<file path="src/rtl/mac_dot_sequencer_if.sv">
// Signal bundle between the dot-product sequencer, its operand source,
// its result consumer and the external MAC accumulator.
interface mac_dot_sequencer_if #(
  parameter int WIDTH = 8,
  parameter int LEN_W = 8
);
  logic                      start;
  logic [LEN_W-1:0]          len;
  logic                      abort;
  logic                      busy;
  logic                      in_valid;
  logic                      in_ready;
  logic signed [WIDTH-1:0]   in_w;
  logic signed [WIDTH-1:0]   in_x;
  logic                      mac_clr;
  logic                      mac_en;
  logic signed [WIDTH-1:0]   mac_w;
  logic signed [WIDTH-1:0]   mac_x;
  logic signed [2*WIDTH-1:0] mac_out;
  logic                      res_valid;
  logic                      res_ready;
  logic signed [2*WIDTH-1:0] res_data;

  // Sequencer side
  modport slave (
    input  start, len, abort, in_valid, in_w, in_x, mac_out, res_ready,
    output busy, in_ready, mac_clr, mac_en, mac_w, mac_x, res_valid, res_data
  );

  // Environment side (operand source, result consumer, MAC)
  modport master (
    output start, len, abort, in_valid, in_w, in_x, mac_out, res_ready,
    input  busy, in_ready, mac_clr, mac_en, mac_w, mac_x, res_valid, res_data
  );
endinterface

</file>
<file path="src/rtl/mac_dot_sequencer.sv">
// Sequences one external MAC accumulator through a signed dot product of
// 'len' operand pairs: clear, accumulate on each accepted pair, capture the
// MAC output and hold it on the result port until the consumer takes it.
module mac_dot_sequencer #(
  parameter int WIDTH = 8,
  parameter int LEN_W = 8
) (
  input logic                clk,
  input logic                rst,
  mac_dot_sequencer_if.slave bus
);

  typedef enum logic [2:0] {
    ST_IDLE  = 3'd0,
    ST_CLEAR = 3'd1,
    ST_ACCUM = 3'd2,
    ST_DRAIN = 3'd3,
    ST_HOLD  = 3'd4
  } state_t;

  state_t                    state_r;
  state_t                    state_nxt_s;
  logic [LEN_W-1:0]          cnt_r;
  logic [LEN_W-1:0]          cnt_nxt_s;
  logic signed [2*WIDTH-1:0] res_data_r;
  logic signed [2*WIDTH-1:0] res_data_nxt_s;

  // State, remaining-pair count and captured result registers
  always_ff @(posedge clk) begin
    if (rst) begin
      state_r    <= ST_IDLE;
      cnt_r      <= {LEN_W{1'b0}};
      res_data_r <= {(2*WIDTH){1'b0}};
    end else begin
      state_r    <= state_nxt_s;
      cnt_r      <= cnt_nxt_s;
      res_data_r <= res_data_nxt_s;
    end
  end

  // Next state, count update and result capture; abort beats any handshake
  always_comb begin
    state_nxt_s    = state_r;
    cnt_nxt_s      = cnt_r;
    res_data_nxt_s = res_data_r;
    case (state_r)
      ST_IDLE: begin
        if (bus.start) begin
          cnt_nxt_s   = bus.len;
          state_nxt_s = ST_CLEAR;
        end else begin
          state_nxt_s = ST_IDLE;
        end
      end
      ST_CLEAR: begin
        if (bus.abort) begin
          cnt_nxt_s   = {LEN_W{1'b0}};
          state_nxt_s = ST_IDLE;
        end else if (cnt_r != {LEN_W{1'b0}}) begin
          state_nxt_s = ST_ACCUM;
        end else begin
          // Zero-length run: the freshly cleared MAC already holds the answer
          state_nxt_s = ST_DRAIN;
        end
      end
      ST_ACCUM: begin
        if (bus.abort) begin
          cnt_nxt_s   = {LEN_W{1'b0}};
          state_nxt_s = ST_IDLE;
        end else if (bus.in_valid) begin
          cnt_nxt_s = cnt_r - {{(LEN_W-1){1'b0}}, 1'b1};
          if (cnt_r == {{(LEN_W-1){1'b0}}, 1'b1}) begin
            state_nxt_s = ST_DRAIN;
          end else begin
            state_nxt_s = ST_ACCUM;
          end
        end else begin
          state_nxt_s = ST_ACCUM;
        end
      end
      ST_DRAIN: begin
        if (bus.abort) begin
          cnt_nxt_s   = {LEN_W{1'b0}};
          state_nxt_s = ST_IDLE;
        end else begin
          // The last enabled MAC edge has passed, so mac_out is final here
          res_data_nxt_s = bus.mac_out;
          state_nxt_s    = ST_HOLD;
        end
      end
      ST_HOLD: begin
        if (bus.abort) begin
          cnt_nxt_s   = {LEN_W{1'b0}};
          state_nxt_s = ST_IDLE;
        end else if (bus.res_ready) begin
          state_nxt_s = ST_IDLE;
        end else begin
          state_nxt_s = ST_HOLD;
        end
      end
      default: begin
        cnt_nxt_s   = {LEN_W{1'b0}};
        state_nxt_s = ST_IDLE;
      end
    endcase
  end

  // Output decode from the state register plus MAC operand pass-through
  always_comb begin
    bus.busy      = (state_r != ST_IDLE);
    bus.in_ready  = (state_r == ST_ACCUM);
    bus.res_valid = (state_r == ST_HOLD);
    bus.res_data  = res_data_r;
    bus.mac_en    = (state_r == ST_ACCUM) & bus.in_valid;
    bus.mac_w     = bus.in_w;
    bus.mac_x     = bus.in_x;
    bus.mac_clr   = rst | (state_r == ST_CLEAR) | (bus.abort & (state_r != ST_IDLE));
  end

endmodule
</file>
<file path="src/flat_wrapper.sv">
// flat-port wrapper written by rule: the top's interface ports become plain ports
module mac_dot_sequencer_flat 
#(
  parameter int WIDTH = 8,
  parameter int LEN_W = 8
)
  (clk, rst, bus_start, bus_len, bus_abort, bus_in_valid, bus_in_w, bus_in_x, bus_mac_out, bus_res_ready, bus_busy, bus_in_ready, bus_mac_clr, bus_mac_en, bus_mac_w, bus_mac_x, bus_res_valid, bus_res_data);
  mac_dot_sequencer_if #(.WIDTH(WIDTH), .LEN_W(LEN_W)) bus_i ();
  input logic clk;
  input logic rst;
  input wire logic [$bits(bus_i.start)-1:0] bus_start;
  input wire logic [$bits(bus_i.len)-1:0] bus_len;
  input wire logic [$bits(bus_i.abort)-1:0] bus_abort;
  input wire logic [$bits(bus_i.in_valid)-1:0] bus_in_valid;
  input wire logic [$bits(bus_i.in_w)-1:0] bus_in_w;
  input wire logic [$bits(bus_i.in_x)-1:0] bus_in_x;
  input wire logic [$bits(bus_i.mac_out)-1:0] bus_mac_out;
  input wire logic [$bits(bus_i.res_ready)-1:0] bus_res_ready;
  output wire logic [$bits(bus_i.busy)-1:0] bus_busy;
  output wire logic [$bits(bus_i.in_ready)-1:0] bus_in_ready;
  output wire logic [$bits(bus_i.mac_clr)-1:0] bus_mac_clr;
  output wire logic [$bits(bus_i.mac_en)-1:0] bus_mac_en;
  output wire logic [$bits(bus_i.mac_w)-1:0] bus_mac_w;
  output wire logic [$bits(bus_i.mac_x)-1:0] bus_mac_x;
  output wire logic [$bits(bus_i.res_valid)-1:0] bus_res_valid;
  output wire logic [$bits(bus_i.res_data)-1:0] bus_res_data;
  assign bus_i.start = bus_start;
  assign bus_i.len = bus_len;
  assign bus_i.abort = bus_abort;
  assign bus_i.in_valid = bus_in_valid;
  assign bus_i.in_w = bus_in_w;
  assign bus_i.in_x = bus_in_x;
  assign bus_i.mac_out = bus_mac_out;
  assign bus_i.res_ready = bus_res_ready;
  assign bus_busy = bus_i.busy;
  assign bus_in_ready = bus_i.in_ready;
  assign bus_mac_clr = bus_i.mac_clr;
  assign bus_mac_en = bus_i.mac_en;
  assign bus_mac_w = bus_i.mac_w;
  assign bus_mac_x = bus_i.mac_x;
  assign bus_res_valid = bus_i.res_valid;
  assign bus_res_data = bus_i.res_data;
  mac_dot_sequencer #(.WIDTH(WIDTH), .LEN_W(LEN_W)) u_core (.clk(clk), .rst(rst), .bus(bus_i));
endmodule
</file>
<file path="config.mk">
export PLATFORM = ihp-sg13g2
export DESIGN_NAME = mac_dot_sequencer_flat
export DESIGN_NICKNAME = d
export VERILOG_FILES = /design/src/rtl/mac_dot_sequencer_if.sv /design/src/rtl/mac_dot_sequencer.sv /design/src/flat_wrapper.sv
export SDC_FILE = /design/constraint.sdc
export NUM_CORES = 1
export LEC_CHECK = 0
export BUFFER_PORTS_ARGS = -buffer_cell sg13g2_buf_4
export CAP_MARGIN = 5
export CORE_MARGIN = 20
export CORE_UTILIZATION = 48
export DETAILED_ROUTE_END_ITERATION = 7
export GPL_ROUTABILITY_DRIVEN = 0
export PLACE_DENSITY_LB_ADDON = 0.05
export SLEW_MARGIN = 20
export SYNTH_ARGS = -nofsm -noshare
export SYNTH_HDL_FRONTEND = slang
export SYNTH_SLANG_ARGS = --single-unit
</file>
<file path="constraint.sdc">
create_clock -name clk -period 1.6 [get_ports clk]
set_clock_uncertainty 0.1 [all_clocks]
set_input_delay 0.24 -clock clk [delete_from_list [all_inputs] [get_ports clk]]
set_output_delay 0.24 -clock clk [all_outputs]
set_load 0.01 [all_outputs]
</file>
==> results of run 1 <==
Yosys cell counts (all sizes together):
master	number
nand2	40
a22oi	5
xnor2	1
nand3	1
mux2	1
or2	4
nor2	11
buf	27
nor4	4
o21ai	13
nor3	6
nand2b	5
a221oi	2
and2	4
dfrbpq	27
or3	2
inv	9
a21oi	24
tiehi	1
nand4	2
nor2b	1
flip-flops by register name, summed over array words and instances (netlist names):
register / count
u_core.bus.res_data: 16
u_core.cnt_r: 8
u_core.state_r: 3
layout make-up:
cell class,instances,area (µm²)
Sequential cell,27,1320
Clock buffer,5,72.6
Inverter,9,54.4
Clock inverter,1,5.44
Fill cell,283,1850
Tie cell,27,196
Multi-Input combinational cell,126,1130
Timing Repair Buffer,62,815
worst min-delay path by stage:
stage	start	slack (ns)	endpoint	depth (start not counted)
2_1_floorplan	u_core.cnt_r[5]	0.18	u_core.cnt_r[5]	2
3_3_place_gp	u_core.bus.res_data[3]	0.19	u_core.bus.res_data[3]	2
3_5_place_dp	u_core.bus.res_data[0]	0.19	u_core.bus.res_data[0]	2
4_1_cts	bus_abort	0.09	u_core.state_r[1]	2
5_1_grt	bus_abort	0.09	u_core.state_r[1]	2
6_report	bus_abort	0.09	u_core.state_r[1]	2
worst reg2reg max path, delay by kind of cell, from the launching register on:
kind            cells  stage delay, ns
compound gates      3            0.42
buf+inv             2            0.32
flops               1            0.27
mux                 1            0.20
per-layer routing:
layer / vias up / GRT usage / wire (µm) / part of all wire
Metal4: 0 / 0.00245 / 152 / 0.028
Metal2: 586 / 0.141 / 2860 / 0.52
Metal3: 47 / 0.0930 / 2500 / 0.45
Metal5: - / 0 / 0 / 0
Metal1: 744 / - / - / -
report_power, final:
group | switching (mW) | internal [mW] | total, mW
combinational | 0.0824 | 0.0829 | 0.165
clock | 0.136 | 0.117 | 0.253
sequential | 0.0129 | 0.938 | 0.951
logic make-up (layout without fill, tap and decap cells):
family                 count (synthesis)  in the layout  share of synthesized area
AND/OR/NAND/NOR                       80             80                      0.244
AO/OA/AOI/OAI                         44             44                      0.150
multiplexers                           1              1                    0.00651
other                                  1             27                    0.00260
XOR/XNOR                               1              1                    0.00521
flip-flops                            27             27                      0.474
buffers and inverters                 36             77                      0.117
==> metrics, run 1 <==
outcome=finished clean; flip-flop and latch count after synthesis=27; share of cells above drive strength 1=0.253; Layout area overhead=29.0%; antenna violations before repair=0; worst setup slack after placement=0.176 ns; most used cells in the layout excluding fill and tap cells=buf_4 (55), nand2_1 (39), dfrbpq_1 (27), tiehi (27), a21oi_1 (24); critical path capture point=u_core.cnt_r[5]; # diodes=0; Final Instance Area=~0.0036 mm²; Power, Total=1.37 mW; Worst Path Class, Setup=flop to flop; clock transition at the register clock pins on the worst setup and hold paths after CTS=0.05 ns; average cell area after synthesis=14.7 µm²; via count of the first global-routing pass=1,422; actual transition at the worst max-transition pin=about 0.32 ns; residual DRC count=0; Vias=1,377; count of routing violations after the opening detailed-route iteration=roughly 100; ANT nets after route=0; Total Routing Usage GR=0.0575; Crit. path cell count=6; time the worst path needs with I/O delays and setup=1.44 ns; biggest cell delay along the critical path=0.27 ns; Post-CTS Repair Setup Buffers=0; number of gates resized after cts=0; top-level port count=83; tap cell count=0; clock tree from TritonCTS=done; worst reg2reg path depth=6; register-to-register setup slack=roughly 0.16 ns; most common cell after layout, fill and taps aside=buf_4; number of pins exceeding their max-slew limit in the final report=0; Net count, final=approximately 300; worst skew pair latency=0.19 ns; Largest delay share family, worst path=compound AO/OA/AOI/OAI gates; required time reported for the critical path endpoint=1.57 ns; Area after DPL=0.00352 mm²; worst-path cell chain=mux2_1, o21ai_1, buf_2, buf_1, o21ai_1, a21oi_1; start point of the critical path=u_core.state_r[2]; global-route wire length before repair=8.78 mm; element type at the critical path end=flop; clock tree root driver cell=buf_4; combined buffer and inverter count along the critical path=2; path class of the lowest-slack min-delay path=primary input to flop; number of levels the H-tree was split into=2; Core Footprint=0.00545 mm²; share of Yosys cell area claimed by the top area cell type=0.474; type of origin of the critical path=flop; Finished Core Util=0.661; Initial DRT Pass Iterations=4; total die area=around 0.014 mm²; smallest hold slack=0.0941 ns; number of buffers added on ports=50; Initial Util=0.512; post-synth design cell area=0.00279 mm²; Max-slew headroom=0.872; number of setup violations in the final report=0; Yosys cell types=28; min setup slack post-route=0.157 ns; crit path DAT=1.41 ns; post-route fraction of the period consumed by the critical path=0.902; warnings from Yosys=1; setup repair after global routing missed its margin=no; number of max-fanout violations in the final report=0; post-detailed-route via-to-cell ratio=5.36; overall die height=116 µm; Peak supply drop=3.45 mV; die boundary width=116 µm; startpoint of the worst-slack reg-to-reg timing path=u_core.state_r[2]; half-perimeter wire length after placement=4.63 mm; leading area contributor after synthesis=dfrbpq_1; top achievable clock speed=~690 MHz; cell count after placement=251; critical path's most frequent cell=o21ai_1; hold buffer count at cts=0; Cell Rows=19; routed length per instance=21.4 µm; Fin. Hold Viols=0; Post-Synthesis Cells=190; top fanout value on the critical path=8; power per cell area=around 380 mW/mm²; Num Clock Sinks=27; Max Cap Viol=0; cell types occupying the most area after synthesis=dfrbpq_1 (47%), nand2_1 (10%), a21oi_1 (7.8%); total leakage power=136 nW; total length of routed wires=5.51 mm; Total Negative Setup Slacks=0 ns; total global routing overflow=0; number of CTS-inserted buffers=5; end of the worst register-to-register path=u_core.cnt_r[5]; master of the slowest instance on the critical path=dfrbpq_1; Non-Filler Instances=257; Max Root-Sink Buffers=2; share of the yosys chip area belonging to registers=0.474; largest net degree at the start of global routing=9
Note: power is estimated with default switching activity, not from simulation.
==> run 2, diff against run 1 <==
--- a/config.mk
+++ b/config.mk
@@ -17,2 +17,3 @@
 export SYNTH_HDL_FRONTEND = slang
 export SYNTH_SLANG_ARGS = --single-unit
+export TNS_END_PERCENT = 50
==> constraint.sdc (replaced) <==
create_clock -name clk -period 1.6 [get_ports clk]
set_clock_uncertainty 0.1 [all_clocks]
set_input_delay 0.16 -clock clk [delete_from_list [all_inputs] [get_ports clk]]
set_output_delay 0.16 -clock clk [all_outputs]
set_load 0.01 [all_outputs]
==> metrics, run 2 (same netlist as run 1, synthesis figures left out) <==
actual transition at the worst max-transition pin=0.317 ns (-0.00394 ns); total routed wire length on the Metal2 layer=3.30 mm (+15%); top fanout value on the critical path=8 (unchanged); top-level port count=83 (unchanged); ANT nets after route=0 (unchanged); # diodes=0 (unchanged); Initial Util=0.512 (unchanged); crit path DAT=1.31 ns (-0.10 ns); Power, Total=1.37 mW (+0.33%); amount of wire on Metal3 after detailed routing=2.43 mm (-2.6%); number of buffers added on ports=50 (unchanged); hold buffer count at cts=0 (unchanged); half-perimeter wire length after placement=4.83 mm (+4.3%); Fin. Hold Viols=0 (unchanged); setup repair after global routing missed its margin=no; Num Clock Sinks=27 (unchanged); number of flip-flops in the largest register=16 (unchanged); Post-CTS Repair Setup Buffers=0 (unchanged); highest routed layer=Metal4; clock tree root driver cell=buf_4; number of levels the H-tree was split into=2 (unchanged); Vias=1,394 (+1.2%); residual DRC count=0 (unchanged); fill cell total of the finished layout=303 (+7.1%); post-route fraction of the period consumed by the critical path=0.840 (-0.0625); most common cell after layout, fill and taps aside=buf_4; number of gates resized after cts=0 (unchanged); number of max-fanout violations in the final report=0 (unchanged); share of cells above drive strength 1=0.253 (unchanged); Total Negative Setup Slacks=0 ns (unchanged); Max Root-Sink Buffers=2 (unchanged); type of origin of the critical path=flop; Initial DRT Pass Iterations=4 (unchanged); Peak supply drop=2.07 mV (-40%); tap cell count=0 (unchanged); overall die height=116 µm (unchanged); Routed Metal4 length=96 µm (-37%); clock transition at the register clock pins on the worst setup and hold paths after CTS=0.05 ns (about the same); clock tree from TritonCTS=done; total leakage power=132 nW (-2.9%); Net count, final=304 (unchanged); required time reported for the critical path endpoint=1.56 ns (about the same); routed length per instance=22.7 µm (+5.8%); number of setup violations in the final report=0 (unchanged); Total Routing Usage GR=0.0608 (+0.00323); global-route wire length before repair=9.31 mm (+6.0%); Core Footprint=0.00545 mm² (unchanged); most used cells in the layout excluding fill and tap cells=buf_4 (55), nand2_1 (39), dfrbpq_1 (27), tiehi (27), a21oi_1 (24); Layout area overhead=29.0% (unchanged); number of CTS-inserted buffers=5 (unchanged); die boundary width=116 µm (unchanged); number of pins exceeding their max-slew limit in the final report=0 (unchanged); total die area=0.0135 mm² (unchanged); antenna violations before repair=0 (unchanged); count of routing violations after the opening detailed-route iteration=55 (-47%); largest net degree at the start of global routing=9 (unchanged); worst skew pair latency=0.19 ns (about the same); Max Cap Viol=0 (unchanged); total global routing overflow=0 (unchanged); Max-slew headroom=0.873 (+0.00157); Worst Path Class, Setup=flop to flop; via count of the first global-routing pass=1,450 (+2.0%); element type at the critical path end=flop; post-detailed-route via-to-cell ratio=5.42 (+1.2%); total length of routed wires=5.83 mm (+5.8%); path class of the lowest-slack min-delay path=primary input to flop; time the worst path needs with I/O delays and setup=1.34 ns (-0.100 ns); outcome=finished clean; Cell Rows=19 (unchanged); top achievable clock speed=744 MHz (+7.4%); power per cell area=382 mW/mm² (+0.33%)
-- run 2: cell counts in the layout (fill, tap and decap cells not counted) --
Identical to the previous run, type by type.
-- run 2: routing by layer --
layer   vias up  global-route usage
Metal4        0             0.00245
Metal3       30              0.0904
Metal1      747                   -
Metal2      617               0.159
Metal5        -                   0
-- run 2: power by group --
group	switching, mW	internal, mW
Sequential	0.0146	0.938
Clock	0.137	0.118
Combinational	0.0839	0.0828
Total	0.236	1.14
-- run 2: final cells by class --
cell class | instances | area [µm²] | share of cell area
multi-input combinational | 126 | 1130 | 0.315
tie | 27 | 196 | 0.0545
inverter | 9 | 54.4 | 0.0151
clock inverter | 1 | 5.44 | 0.00151
timing repair buffer | 62 | 815 | 0.226
clock buffer | 5 | 72.6 | 0.0202
sequential | 27 | 1320 | 0.368
-- run 2: metrics by stage --
stage / setup WS (ns) / cell area (µm²) / cells / hold WS [ns] / util
CTS: 0.289 / 3600 / 257 / 0.0175 / 0.661
finish: 0.257 / 3600 / 257 / 0.0254 / 0.661
detailed placement: 0.316 / 3520 / 251 / 0.194 / 0.646
global route: 0.149 / 3600 / 257 / 0.0152 / 0.661
global placement: 0.386 / 3520 / 251 / 0.190 / 0.646
floorplan: 0.447 / 2980 / 216 / 0.166 / -
-- run 2: worst max-delay path: stages, from the launching register on --
cell and delay [ns]:
dfrbpq_1 0.27, mux2_1 0.19, o21ai_1 0.24, buf_1 0.23
o21ai_1 0.10, a21oi_1 0.08
-- run 2: worst paths after layout --
kind	from	to	slack (ns)	cells past startpoint
worst max-delay path	u_core.state_r[2]	u_core.cnt_r[2]	0.26	5
worst min-delay path	rst	u_core.state_r[0]	0.03	2
worst max register to register	u_core.state_r[2]	u_core.cnt_r[2]	0.26	5
worst min register to register	u_core.bus.res_data[7]	u_core.bus.res_data[7]	0.20	2
==> run 3, diff against run 2 <==
- ABC_AREA: not set -> 1
- CORE_UTILIZATION: 48 -> 44
- clock period: 1.6 -> 1.2 ns (I/O delays scaled with it)
==> metrics, run 3 <==
outcome=finished clean; area of the multi-input gates=0.00120 mm² (+5.6%); number of pins exceeding their max-slew limit in the final report=0 (unchanged); Yosys cell types=26 (-7.1%); fill cell total of the finished layout=341 (+13%); number of CTS-inserted buffers=5 (unchanged); residual DRC count=0 (unchanged); top-level port count=83 (unchanged); leading area contributor after synthesis=dfrbpq_1; Non-Filler Instances=284 (+11%); primary flip-flop cell chosen by synthesis mapping=dfrbpq_1; half-perimeter wire length after placement=4.85 mm (+0.46%); total leakage power=165 nW (+25%); type of origin of the critical path=flop; most used cells in the layout excluding fill and tap cells=buf_4 (56), inv_1 (30), dfrbpq_1 (27), tiehi (27), a21oi_1 (22); overall die height=122 µm (+4.5%); routed length per instance=20.4 µm (-10%); top achievable clock speed=915 MHz (+23%); start point of the critical path=u_core.state_r[1]; total global routing overflow=0 (unchanged); setup repair after global routing missed its margin=no; Crit. path cell count=6 (+1); die boundary width=122 µm (+4.5%); combined buffer and inverter count along the critical path=1 (unchanged); cell types occupying the most area after synthesis=dfrbpq_1 (45%), a21oi_1 (6.8%), o21ai_1 (5.9%); tap cell count=0 (unchanged); register-to-register setup slack=0.11 ns (-0.15 ns); worst reg2reg path depth=6 (+1); time the worst path needs with I/O delays and setup=1.09 ns (-0.250 ns); post-route fraction of the period consumed by the critical path=0.911 (+0.0716); required time reported for the critical path endpoint=1.18 ns (-0.38 ns); path class of the lowest-slack min-delay path=primary input to flop; Peak supply drop=6.21 mV (+200%); crit path DAT=1.07 ns (-0.24 ns); Worst Path Class, Setup=flop to flop; global-route wire length before repair=9.32 mm (about the same); number of buffers added on ports=50 (unchanged); startpoint of the worst-slack reg-to-reg timing path=u_core.state_r[1]; top fanout value on the critical path=7 (-1); share of cells above drive strength 1=0.327 (+0.0745); number of setup violations in the final report=0 (unchanged); Finished Core Util=0.626 (-0.0345); largest net degree at the start of global routing=9 (unchanged); worst skew pair latency=0.20 ns (about the same); number of max-fanout violations in the final report=0 (unchanged); most common cell after layout, fill and taps aside=buf_4; cell with the most instances after synthesis=inv_1; average cell area after synthesis=13.8 µm² (-6.1%); Num Clock Sinks=27 (unchanged); antenna violations before repair=0 (unchanged); # diodes=0 (unchanged); critical path capture point=u_core.state_r[0]; number of flip-flops in the largest register=16 (unchanged); Vias=1,403 (+0.65%); worst-path cell chain=inv_2, nor3_2, nand2_2, nor3_1, nor3_1, nor2_1; area of all sequential standard cells=0.00132 mm² (unchanged); clock tree from TritonCTS=done; share of the yosys chip area belonging to registers=0.453 (-0.0218); Post-CTS Repair Setup Buffers=0 (unchanged); number of levels the H-tree was split into=2 (unchanged); clock tree root driver cell=buf_4; biggest cell delay along the critical path=0.23 ns (-0.04 ns); Max Root-Sink Buffers=2 (unchanged); Cell Rows=20 (+1); critical path's most frequent cell=nor3_1; Post-Synthesis Cells=212 (+12%); Total Routing Usage GR=0.0579 (-0.00287); Layout area overhead=31.3%; cell count after placement=278 (+11%); hold buffer count at cts=0 (unchanged); master of the slowest instance on the critical path=dfrbpq_1; Initial Util=0.477 (-0.0354); Fin. Hold Viols=0 (unchanged); most common library cells after synthesis=inv_1 (29), dfrbpq_1 (27), a21oi_1 (22); warnings from Yosys=1 (unchanged); Largest delay share family, worst path=simple AND/OR/NAND/NOR gates; power per cell area=498 mW/mm² (+30%); Max-slew headroom=0.921 (+0.0472); post-synth design cell area=0.00292 mm² (+4.8%); post-detailed-route via-to-cell ratio=4.94 (-8.9%); Total Negative Setup Slacks=0 ns (unchanged); total die area=0.0148 mm² (+9.3%); Net count, final=331 (+8.9%); Core Footprint=0.00613 mm² (+13%); end of the worst register-to-register path=u_core.state_r[0]; element type at the critical path end=flop; actual transition at the worst max-transition pin=0.199 ns (-0.118 ns); share of Yosys cell area claimed by the top area cell type=0.453 (-0.0218); flip-flop and latch count after synthesis=27 (unchanged); clock transition at the register clock pins on the worst setup and hold paths after CTS=0.05 ns (about the same); Initial DRT Pass Iterations=4 (unchanged); count of routing violations after the opening detailed-route iteration=63 (+15%); via count of the first global-routing pass=1,554 (+7.2%); ANT nets after route=0 (unchanged); Max Cap Viol=0 (unchanged); total length of routed wires=5.79 mm (-0.79%)
-- run 3: how the worst min path moves through the flow --
stage,slack (ns),start,end,cells after the start
detailed placement,0.14,bus_in_x[6],bus_mac_x[6],0
floorplan,0.16,bus_res_ready,u_core.state_r[2],2
global route,0.02,bus_mac_out[13],u_core.bus.res_data[13],3
finish,0.02,bus_mac_out[3],u_core.bus.res_data[3],3
global placement,0.14,bus_in_x[6],bus_mac_x[6],0
CTS,0.02,bus_mac_out[9],u_core.bus.res_data[9],3
-- run 3: kinds of logic (layout without fill, tap and decap cells) --
kind of cell | Yosys count | in the layout | synth area share
flops | 27 | 27 | 0.453
buf+inv | 57 | 103 | 0.137
compound gates | 44 | 44 | 0.138
simple gates | 80 | 80 | 0.255
other cells | 1 | 27 | 0.00248
xor+xnor | 3 | 3 | 0.0149
-- run 3: report_power, final --
part	internal, mW	switching [mW]
Sequential	1.26	0.0181
Combinational	0.142	0.152
Clock	0.157	0.185
-- run 3: through the flow --
| step | hold WS, ns | setup slack, ns | cell area [µm²] | power (mW) |
|---|---|---|---|---|
| final | 0.0232 | 0.107 | 3840 | 1.91 |
| after global routing | 0.0159 | 0.00704 | 3840 | 2.00 |
| after CTS | 0.0169 | 0.0591 | 3830 | 1.93 |
| after detailed placement | 0.140 | 0.0743 | 3750 | 1.58 |
| after global placement | 0.140 | 0.0729 | 3750 | 1.58 |
| after floorplan | 0.156 | 0.203 | 3110 | 1.49 |
-- run 3: final cells by class --
type                       count  share of cell area
timing repair buffer          63               0.221
multi-input combinational    127               0.311
clock buffer                   5              0.0189
sequential                    27               0.345
inverter                      34              0.0515
tie                           27              0.0510
clock inverter                 1             0.00142
-- run 3: metal layers --
metal | global-route usage | routed length (µm) | up-vias
Metal2 | 0.148 | 3160 | 578
Metal3 | 0.0891 | 2460 | 35
Metal4 | 0.00230 | 160 | 0
Metal5 | 0 | 0 | -
Metal1 | - | - | 790
-- run 3: worst min-delay path: cells and delay by family --
| kind | cells | cell delay, ns |
|---|---|---|
| buffers and inverters | 1 | 0.06 |
| AOI/OAI and AO/OA | 2 | 0.11 |
-- run 3: timing repair --
| item | in CTS | in global routing |
|---|---|---|
| resized for setup | 0 | 4 |
| setup endpoints to repair | 0 | 13 |
| hold endpoints to repair | 0 | 0 |
